$ cat src/rtl/lab2_proc_fetch_squash_unit_pkg.sv
// Shared types and helpers for the fetch squash unit: imem response layout
// and counter sizing.
package lab2_proc_fetch_squash_unit_pkg;

   typedef struct packed {
      logic [2:0]  msg_type;
      logic [7:0]  opaque;
      logic [1:0]  test;
      logic [1:0]  len;
      logic [31:0] data;
   } mem_resp_4B_t;

   // Bits needed to hold the values 0..max inclusive
   function automatic int unsigned cnt_nbits(input int unsigned max);
      return $clog2(max + 1);
   endfunction

endpackage

$ cat src/rtl/lab2_proc_updown_counter.sv
// Up/down counter with a parallel load and an asynchronous active-low clear.
// Saturates at zero on a lone decrement so it cannot wrap below 0.
module lab2_proc_updown_counter #(
   parameter int unsigned p_nbits = 2
) (
   input  logic               clk,
   input  logic               rst_n,
   input  logic               inc_i,
   input  logic               dec_i,
   input  logic               load_i,
   input  logic [p_nbits-1:0] load_val_i,
   output logic [p_nbits-1:0] cnt_o
);

   logic [p_nbits-1:0] cnt_q;
   logic [p_nbits-1:0] cnt_d;

   always_comb begin
      cnt_d = cnt_q;
      if (load_i) begin
         cnt_d = load_val_i;
      end else if (dec_i && !inc_i && (cnt_q == '0)) begin
         cnt_d = cnt_q;
      end else begin
         cnt_d = cnt_q + p_nbits'(inc_i) - p_nbits'(dec_i);
      end
   end

   always_ff @(posedge clk or negedge rst_n) begin
      if (!rst_n) begin
         cnt_q <= '0;
      end else begin
         cnt_q <= cnt_d;
      end
   end

   assign cnt_o = cnt_q;

endmodule

$ cat src/rtl/lab2_proc_fetch_squash_unit.sv
// Sits between fetch and the imem ports: credit-limits outstanding requests
// and discards responses to requests that were in flight when a squash hit.
module lab2_proc_fetch_squash_unit
   import lab2_proc_fetch_squash_unit_pkg::*;
#(
   parameter  int unsigned p_msg_nbits    = $bits(mem_resp_4B_t),
   parameter  int unsigned p_max_inflight = 2,
   localparam int unsigned c_cnt_nbits    = cnt_nbits(p_max_inflight)
) (
   input  logic                   clk,
   input  logic                   reset,
   input  logic                   squash,
   input  logic                   req_in_val,
   output logic                   req_in_rdy,
   output logic                   req_out_val,
   input  logic                   req_out_rdy,
   input  logic [p_msg_nbits-1:0] resp_in_msg,
   input  logic                   resp_in_val,
   output logic                   resp_in_rdy,
   output logic [p_msg_nbits-1:0] resp_out_msg,
   output logic                   resp_out_val,
   input  logic                   resp_out_rdy,
   output logic [c_cnt_nbits-1:0] num_inflight,
   output logic [c_cnt_nbits-1:0] num_drop
);

   logic [c_cnt_nbits-1:0] inflight_cnt;
   logic [c_cnt_nbits-1:0] drop_cnt;
   logic [c_cnt_nbits-1:0] drop_load_val;
   logic                   credit_ok;
   logic                   drop_now;
   logic                   req_fire;
   logic                   resp_fire;
   logic                   drop_dec;

   // Request side only sees the registered count, never the live response
   assign credit_ok   = (inflight_cnt < c_cnt_nbits'(p_max_inflight));
   assign req_out_val = reset & req_in_val & credit_ok;
   assign req_in_rdy  = reset & req_out_rdy & credit_ok;
   assign req_fire    = req_in_val & req_in_rdy;

   assign drop_now     = squash | (drop_cnt != '0);
   assign resp_out_msg = resp_in_msg;
   assign resp_out_val = reset & ~drop_now & resp_in_val;
   assign resp_in_rdy  = reset & (drop_now | resp_out_rdy);
   assign resp_fire    = resp_in_val & resp_in_rdy;

   // Squash reloads with everything older than this cycle, minus a response dropped now
   assign drop_load_val = (inflight_cnt == '0) ? '0
                        : inflight_cnt - c_cnt_nbits'(resp_fire);
   assign drop_dec      = (drop_cnt != '0) & resp_fire;

   lab2_proc_updown_counter #(.p_nbits(c_cnt_nbits)) u_inflight_cnt (
      .clk        (clk),
      .rst_n      (reset),
      .inc_i      (req_fire),
      .dec_i      (resp_fire),
      .load_i     (1'b0),
      .load_val_i ('0),
      .cnt_o      (inflight_cnt)
   );

   lab2_proc_updown_counter #(.p_nbits(c_cnt_nbits)) u_drop_cnt (
      .clk        (clk),
      .rst_n      (reset),
      .inc_i      (1'b0),
      .dec_i      (drop_dec),
      .load_i     (squash),
      .load_val_i (drop_load_val),
      .cnt_o      (drop_cnt)
   );

   assign num_inflight = inflight_cnt;
   assign num_drop     = drop_cnt;

`ifndef SYNTHESIS
   always_ff @(posedge clk) begin
      if (reset && resp_in_val) begin
         assert (inflight_cnt != '0)
            else $error("imem response arrived with no request in flight");
      end
      if (reset) begin
         assert (drop_cnt <= inflight_cnt)
            else $error("pending drops exceed outstanding requests");
      end
   end
`endif

endmodule

$ cat config.mk
export PLATFORM = asap7
export DESIGN_NAME = lab2_proc_fetch_squash_unit
export DESIGN_NICKNAME = d
export VERILOG_FILES = /design/src/rtl/lab2_proc_fetch_squash_unit_pkg.sv /design/src/rtl/lab2_proc_updown_counter.sv /design/src/rtl/lab2_proc_fetch_squash_unit.sv
export SDC_FILE = /design/constraint.sdc
export NUM_CORES = 1
export LEC_CHECK = 0
export BUFFER_PORTS_ARGS = -buffer_cell BUFx2_ASAP7_75t_R
export CAP_MARGIN = 15
export CELL_PAD_IN_SITES_DETAIL_PLACEMENT = 0
export CELL_PAD_IN_SITES_GLOBAL_PLACEMENT = 1
export CORE_ASPECT_RATIO = 0.5
export CORE_MARGIN = 1
export CORE_UTILIZATION = 18
export CORNER = TC
export CTS_CLUSTER_DIAMETER = 30
export CTS_CLUSTER_SIZE = 25
export DETAILED_ROUTE_END_ITERATION = 7
export GPL_ROUTABILITY_DRIVEN = 1
export PLACE_DENSITY_LB_ADDON = 0.1
export SYNTH_ARGS = -nofsm -noshare
export SYNTH_HDL_FRONTEND = slang
export SYNTH_SLANG_ARGS = --single-unit
$ cat constraint.sdc
# times in ps, capacitances in fF
create_clock -name clk -period 500 [get_ports clk]
set_input_delay 75 -clock clk [delete_from_list [all_inputs] [get_ports clk]]
set_output_delay 75 -clock clk [all_outputs]
set_load 0.5 [all_outputs]
==> results.ini, run 1 <==
[outcome]
status=completed

[detailed_routing]
viasPerCell=6.06
first_iter_violations=16
ant_nets=0
drcViolationCount=0
first_pass_iters=2
avgRoutedWirePerCell_um=1.63
dr_total_vias=545
wirelength_um=147

[placement]
place_inst=87
gp_congestion=0.469
dpl.hpwl_um=118
portBuffers=14

[synth]
syn-mean-instance-area_um2=0.0963
yosysMostFrequentCell=BUFx2
netlist_instances=83
ys_top_cells_by_area=BUFx2, DFFASRHQNx1, AND4x2
syn-cell-area_um2=7.99
synth_common_cells=BUFx2, DFFASRHQNx1
synth-seq-cells=4
synth_top_area_share_pct=42.9
ys.flop_type=DFFASRHQNx1
yosysSeqAreaShare_pct=19.0
ys_types=20
yosys_warnings=1
async_flop_share_pct=100
synth_top_cell_by_area=BUFx2

[timing]
fin_crit_ps=291
rsz0062_at_grt=false
setup_violations=0
finalClockSkew_ps=1.57
tns_ps=0
fin_crit_sh_pct=58.2
hold_viol=0
tightest_slew_ps=59.3
slew_viol_final=0
max_freq_mhz=3430
relSlewSlack_pct=81.5

[global_routing]
grt_pass1_wl_um=216
overflow=0
top_usage_layer=M3
gr-usage-m3_pct=4.55
grt_pass1_vias=538
grt.total_usage_pct=2.33
grt_use_m2_pct=2.99
grtUsagem4_pct=0.462
grt_max_degree=11

[clock_tree]
hold_buffers=0
clock_sinks=4
clockRootBuffer=BUFx2
clock_latency_ps=35
clockBufferDepth=2
post_cts.resized_instances=0
clk_pin_slew_worst_paths_ps=11
cts_setup_buffers=0
cts_max_level=1
cts_tree=done
numCtsBuffers=3

[critical_path]
cp_top_family=simple AND/OR/NAND/NOR gates
cp-start-kind=flop
critical_path.cell_chain=INVx4, OR4x1, AND2x2, BUFx2
crit_slowest_cell=DFFASRHQNx1
cpPeakStageDelay_ps=74
cp.arrival_ps=216
crit_path_end_kind=output pin
crit_fanout=4
cp.required_ps=425
crit_buf_inv=2
worst-setup-path-type=flop to output pin

[power_and_ir_drop]
leakage_nw=4.66
power.density_nw_per_um2=8620
ir_drop_uv=1070

[finish]
num_antenna_cells=0
final_util_pct=16.1
drive_gt1_share_pct=53.6
nets=112
syn_to_final_growth_pct=-13.3
stdcell_count=90

[die]
die_y_um=6.71
die_w_um=11.4
dieArea_um2=76.7
num_rows=17
num_io_pins=109
core_um2=43.1
start_util_pct=18.5

[min_path]
worstHoldPathType=primary input to asynchronous set/reset pin

[flow_run]
cap_violations=0

==> report_power, final <==
part	internal (mW)	total (mW)	switching, mW
Clock	0.00603	0.00998	0.00395
Sequential	0.0157	0.0219	0.00623
Combinational	0.0153	0.0278	0.0126
Total	0.0370	0.0597	0.0228
==> placed cells by master (no fill, tap or decap), types with 2 or more instances in the layout <==
cell / instances
INVx1: 3
OR3x1: 2
OA211x2: 3
BUFx2: 17
AO21x1: 3
AND4x2: 3
AND2x2: 2
DFFASRHQNx1: 4
TIEHIx1: 4
INVx2: 2
NAND2x1: 2
OR4x1: 3
==> flip-flops by register name, summed over array words and instances, names as in the netlist <==
signal,count
u_inflight_cnt.cnt_o,2
u_drop_cnt.cnt_o,2
==> path summary, 6_finish.rpt <==
path                                         startpoint                 endpoint  slack (ps)  cells past startpoint
max in group asynchronous                         reset  u_inflight_cnt.cnt_o[0]         448                      1
worst min register to register  u_inflight_cnt.cnt_o[0]      u_drop_cnt.cnt_o[0]          86                      2
worst min-delay path                              reset      u_drop_cnt.cnt_o[0]          40                      1
worst max-delay path                u_drop_cnt.cnt_o[1]              resp_in_rdy         209                      4
min in group clk                                 squash      u_drop_cnt.cnt_o[1]          68                      2
worst max register to register      u_drop_cnt.cnt_o[0]  u_inflight_cnt.cnt_o[0]         295                      4
==> logic make-up (layout without fill, tap and decap cells) <==
group	after synthesis	after routing	share of synthesized area, %
buffers and inverters	53	23	47.1
AND/OR/NAND/NOR	16	16	20.8
AO/OA/AOI/OAI	9	9	12.6
flip-flops	4	4	19.0
other	1	4	0.547
==> stage by stage <==
stage	hold WS [ps]	cell area (um2)	total power, mW	setup WS, ps
after floorplan	53.8	8.12	0.0463	274
after global placement	76.5	6.71	0.0516	228
after detailed placement	76.7	6.71	0.0501	228
after CTS	39.8	6.93	0.0605	207
after global routing	38.3	6.93	0.0624	201
final	39.8	6.93	0.0597	209
==> worst register-to-register path: cells and delay by family (launching register included) <==
family / cells / stage delay (ps)
AOI/OAI and AO/OA: 1 / 31
buffers and inverters: 1 / 20
DFF: 1 / 71
and+or+nand+nor: 2 / 64
==> layout make-up <==
class | instances | area (um2)
Tie cell | 4 | 0.175
Timing Repair Buffer | 14 | 1.02
Fill cell | 182 | 36.2
Inverter | 6 | 0.335
Sequential cell | 4 | 1.52
Multi-Input combinational cell | 25 | 2.67
Tap cell | 34 | 0.991
Clock buffer | 3 | 0.219
==> per-layer routing <==
metal  routed length [um]  vias up
M1                      -      170
M2                     37      228
M3                     68       66
M4                     14       81
M5                     26        0
M6                      0        0
M7                      0        -
(Power assumes the default switching activity.)
==> run 2: changes to the inputs <==
Settings changed: ABC_AREA set to 1, CORE_UTILIZATION 18 to 17.
Clock period 500 ps to 250 ps, I/O delays scaled along.
==> run 2 against run 1 <==
Net effect: sequential power is 41% higher; register-to-register slack worse by 250 ps; critical path type unchanged; clock skew is 0.36 ps lower; critical path depth is 1 higher; die area is 15% higher; worst hold slack worse by 38 ps; global-route usage is 0.066 points lower; clock-buffer cell count stayed put; via count stayed put; first-iteration DRC count is 88% lower; combinational power is 87% higher.
==> results.ini, run 2 <==
[critical_path]
cp-start-kind=flop
rr_worst_depth=6
cp.arrival_ps=201
crit_fanout=2
reg2reg_to=u_inflight_cnt.cnt_o[0]
critical_path.cell_chain=NAND2x2, NOR2x1, NAND2x1, AND2x2, BUFx2
crit_path_end_kind=output pin
worst-setup-path-type=flop to output pin
crit_slowest_cell=DFFASRHQNx1
cp.required_ps=213
ff2ff_setup_slack_ps=45
r2r_start=u_drop_cnt.cnt_o[1]
cpPeakStageDelay_ps=67

[placement]
dpl.hpwl_um=133
gp_congestion=0.467
portBuffers=14

[global_routing]
grt.total_usage_pct=2.26
grt_pass1_vias=553
grt_max_degree=9
grt_pass1_wl_um=244
overflow=0

[timing]
fin_crit_ps=239
fin_crit_sh_pct=95.6
slew_viol_final=0
finalClockSkew_ps=1.21
max_freq_mhz=4190
relSlewSlack_pct=84.8
tightest_slew_ps=48.5
hold_viol=0
setup_violations=0
rsz0062_at_grt=false
tns_ps=0
holdWs_ps=1.87

[detailed_routing]
wirelength_um=152
viasPerCell=5.40
first_iter_violations=2
drcViolationCount=0
avgRoutedWirePerCell_um=1.50
ant_nets=0
first_pass_iters=2
dr_total_vias=545

[finish]
nets=121
final_common_cell=BUFx2
layout_common_cells=BUFx2, AOI21x1, INVx1, OAI21x1
drive_gt1_share_pct=41.5
num-fill-cells=214
num_antenna_cells=0
syn_to_final_growth_pct=-10.8

[clock_tree]
numCtsBuffers=3
clk_pin_slew_worst_paths_ps=9
cts_setup_buffers=2
clockRootBuffer=BUFx2
clockBufferDepth=2
cts_tree=done
hold_buffers=0
post_cts.resized_instances=0
clock_latency_ps=34
clock_sinks=4
cts_max_level=1

[synth]
netlist_instances=91
async_flop_share_pct=100
yosysSeqAreaShare_pct=16.8
synth_top_area_share_pct=38.0
yosysMostFrequentCell=BUFx2
syn-cell-area_um2=9.01
ys_types=21
yosys_warnings=1
synth-seq-cells=4
ys_top_cells_by_area=BUFx2, DFFASRHQNx1, AOI21x1
ys.flop_type=DFFASRHQNx1
synth_top_cell_by_area=BUFx2
syn-mean-instance-area_um2=0.0990
synth_common_cells=BUFx2, AOI21x1, INVx1, OAI21x1

[die]
num_rows=18
dieArea_um2=87.9
core_um2=49.9
die_w_um=12.3
die_y_um=7.15
start_util_pct=18.1
num_io_pins=109

[power_and_ir_drop]
seqPwrFrac_pct=30.2
p_clk_share_pct=18.9
ir_drop_uv=1550
internal-power_uw=58.7
comb_power_share_pct=51.0
swShare_pct=42.5
p_sw_uw=43.3
leakage_nw=5.30
power.density_nw_per_um2=12700

[min_path]
worstHoldPathType=primary input to asynchronous set/reset pin

[outcome]
status=completed

[flow_run]
cap_violations=0

## run 2: area by class of cell
type / instances / area (um2) / share of cell area, %
Multi-Input combinational cell: 30 / 3.44 / 42.8
Clock buffer: 3 / 0.219 / 2.72
Tie cell: 4 / 0.175 / 2.18
Tap cell: 36 / 1.05 / 13.1
Timing Repair Buffer: 16 / 1.20 / 14.9
Inverter: 8 / 0.437 / 5.44
Sequential cell: 4 / 1.52 / 18.9
## run 2: per-stage QoR
| step | power, mW | cell area (um2) | worst slack, ps | instances | util (%) |
|---|---|---|---|---|---|
| 3_3_place_gp | 0.0819 | 7.64 | 33.7 | 96 | 15.3 |
| 3_5_place_dp | 0.0807 | 7.64 | 33.9 | 96 | 15.3 |
| 6_report | 0.102 | 8.03 | 11.1 | 101 | 16.1 |
| 2_1_floorplan | 0.0777 | 9.14 | 49.7 | 94 | - |
| 4_1_cts | 0.104 | 8.03 | 9.86 | 101 | 16.1 |
| 5_1_grt | 0.108 | 8.03 | 2.35 | 101 | 16.1 |
## run 2: layer usage
layer / routed length (um) / GRT usage, %
M2: 44 / 3.67
M3: 59 / 3.61
M4: 19 / 1.28
M5: 28 / 2.99
M6: 0 / 0
M7: 0 / 0
## run 2: kinds of logic (layout without fill, tap and decap cells)
family / count (synthesis) / after routing / share of synthesized area [%]
compound gates: 12 / 12 / 16.2
buf+inv: 56 / 27 / 44.5
flops: 4 / 4 / 16.8
other cells: 1 / 4 / 0.485
simple gates: 18 / 18 / 22.0
## run 2: worst max-delay path: cells and delay by family (launching register included)
family / cells / cell delay [ps]
flops: 1 / 67
buf+inv: 1 / 17
simple gates: 4 / 83
## run 2: power by group through the flow
stage | logic [mW] | clock network (mW) | registers, mW
floorplan | 0.0457 | 0 | 0.0320
global placement | 0.0487 | 0 | 0.0332
detailed placement | 0.0476 | 0 | 0.0331
CTS | 0.0531 | 0.0195 | 0.0309
global route | 0.0557 | 0.0205 | 0.0314
finish | 0.0520 | 0.0193 | 0.0308
## run 2: how the worst max path moves through the flow
stage | start | end | slack [ps] | cells after the start
2_1_floorplan | u_drop_cnt.cnt_o[1] | u_drop_cnt.cnt_o[0] | 50 | 6
3_3_place_gp | u_drop_cnt.cnt_o[0] | resp_in_rdy | 34 | 5
3_5_place_dp | u_drop_cnt.cnt_o[0] | resp_in_rdy | 34 | 5
4_1_cts | u_drop_cnt.cnt_o[0] | resp_in_rdy | 10 | 5
5_1_grt | u_drop_cnt.cnt_o[0] | resp_in_rdy | 2 | 5
6_report | u_drop_cnt.cnt_o[0] | resp_in_rdy | 11 | 5
==> run 3: changes to the inputs <==
==> constraint.sdc (replaced) <==
# times in ps, capacitances in fF
create_clock -name clk -period 250 [get_ports clk]
set_input_delay 50 -clock clk [delete_from_list [all_inputs] [get_ports clk]]
set_output_delay 50 -clock clk [all_outputs]
set_load 0.5 [all_outputs]
==> run 3 against run 2 <==
Net effect: sequential cell count is the same; global-route usage fell by 0.066 points; sequential power hardly changed; power is 1.8% higher; via count decreased by 2.0%; worst setup slack worse by 6.6 ps; clock power decreased by 3%; clock-buffer cell count is the same; critical path type unchanged; critical endpoint unchanged; highest routed layer unchanged.
==> results.ini, run 3 (synthesized netlist as in run 2, its figures left out) <==
[power_and_ir_drop]
p_sw_uw=43.5
leakage_nw=5.76
ir_drop_uv=1430
seqPwrFrac_pct=29.7
swShare_pct=41.9
p_clk_share_pct=18.1
internal-power_uw=60.4
power.density_nw_per_um2=12500
comb_power_share_pct=52.2

[clock_tree]
clockRootBuffer=BUFx2
hold_buffers=0
clock_sinks=4
cts_max_level=1
clockBufferDepth=2
numCtsBuffers=3
cts_tree=done
clk_pin_slew_worst_paths_ps=9
clock_latency_ps=34

[timing]
fin_crit_sh_pct=98.2
rsz0062_at_grt=true
fin_crit_ps=246
tightest_slew_ps=48.4
max_freq_mhz=4070
hold_viol=0
holdWs_ps=29.4
finalClockSkew_ps=1.29
slew_viol_final=0
relSlewSlack_pct=84.9
setup_violations=0

[detailed_routing]
avgRoutedWirePerCell_um=1.47
first_pass_iters=2
first_iter_violations=8
drcViolationCount=0
dr_total_vias=534
ant_nets=0
wirelength_um=153
viasPerCell=5.13

[die]
die_w_um=12.3
num_io_pins=109
die_y_um=7.15
num_rows=18
start_util_pct=18.1
core_um2=49.9
dieArea_um2=87.9

[finish]
final_common_cell=BUFx2
register_area_um2=1.52
multiInputGateArea_um2=3.44
num-fill-cells=217
final_util_pct=16.7
syn_to_final_growth_pct=-7.76
stdcell_count=104
nets=124
num_antenna_cells=0
drive_gt1_share_pct=44.1
layout_common_cells=BUFx2, AOI21x1, BUFx3, INVx1, OAI21x1

[placement]
portBuffers=14
gp_congestion=0.459
dpl.hpwl_um=135
place_inst=98

[global_routing]
overflow=0
grtUsagem4_pct=1.14
grt_pass1_wl_um=239
top_usage_layer=M3
grt_max_degree=7
grt_use_m2_pct=3.55
grt.total_usage_pct=2.20
grt_pass1_vias=519
gr-usage-m3_pct=3.80

[min_path]
worstHoldPathType=primary input to asynchronous set/reset pin

[critical_path]
ff2ff_setup_slack_ps=31
crit_fanout=2
worst-setup-path-type=flop to output pin
cp_top_family=simple AND/OR/NAND/NOR gates
reg2reg_to=u_drop_cnt.cnt_o[0]
cpPeakStageDelay_ps=67
cp-start-kind=flop
crit_buf_inv=1
r2r_start=u_drop_cnt.cnt_o[1]
cp.arrival_ps=196
cp.required_ps=200
rr_worst_depth=8
critical_path.cell_chain=NAND2x2, NOR2x1, NAND2x1, AND2x2, BUFx3
crit_slowest_cell=DFFASRHQNx1
crit_path_end_kind=output pin

[flow_run]
cap_violations=0

[outcome]
status=completed

[run 3: cell count changes in the layout (fill, tap and decap cells not counted)]
| cell | change |
|---|---|
| BUFx2 | -1 |
| BUFx3 | +4 |
[run 3: final cells by class]
class | instances | area share, %
clock buffers | 3 | 2.63
tie cells | 4 | 2.11
flip-flops and latches | 4 | 18.2
inverters | 8 | 5.26
repair buffers | 19 | 17.7
multi-input cells | 30 | 41.4
well taps | 36 | 12.6
[run 3: power by group through the flow]
stage	logic (mW)	clock network [mW]	registers, mW
final	0.0542	0.0188	0.0308
after detailed placement	0.0505	0	0.0321
after global placement	0.0516	0	0.0323
after CTS	0.0543	0.0191	0.0309
after floorplan	0.0457	0	0.0320
after global routing	0.0576	0.0202	0.0313
[run 3: timing repair]
item,CTS,global route
resized for setup,0,1
pin swaps,3,2
endpoints found under the setup margin,1,1
setup buffers,2,1
[run 3: how the worst max path moves through the flow]
stage                        startpoint  slack [ps]  cells past startpoint          end
detailed placement  u_drop_cnt.cnt_o[1]          25                      5  resp_in_rdy
global placement    u_drop_cnt.cnt_o[1]          24                      5  resp_in_rdy
global route        u_drop_cnt.cnt_o[0]          -2                      5  resp_in_rdy
floorplan           u_drop_cnt.cnt_o[0]          46                      4  resp_in_rdy
CTS                 u_drop_cnt.cnt_o[1]         0.2                      5  resp_in_rdy
finish              u_drop_cnt.cnt_o[0]           4                      5  resp_in_rdy
[run 3: through the flow]
| stage | setup slack, ps | area [um2] | total power [mW] | setup TNS [ps] |
|---|---|---|---|---|
| after floorplan | 46.1 | 9.14 | 0.0777 | 0 |
| after CTS | 0.186 | 8.21 | 0.104 | 0 |
| after detailed placement | 25.3 | 7.81 | 0.0826 | 0 |
| after global routing | -2.40 | 8.31 | 0.109 | -2.40 |
| final | 4.45 | 8.31 | 0.104 | 0 |
| after global placement | 24.4 | 7.81 | 0.0840 | 0 |
[run 3: routing by layer]
metal / up-vias / wire, um / part of all wire, %
M1: 185 / - / -
M2: 216 / 47 / 31
M3: 48 / 61 / 40
M4: 85 / 17 / 11
M5: 0 / 27 / 18
M6: 0 / 0 / 0
M7: - / 0 / 0
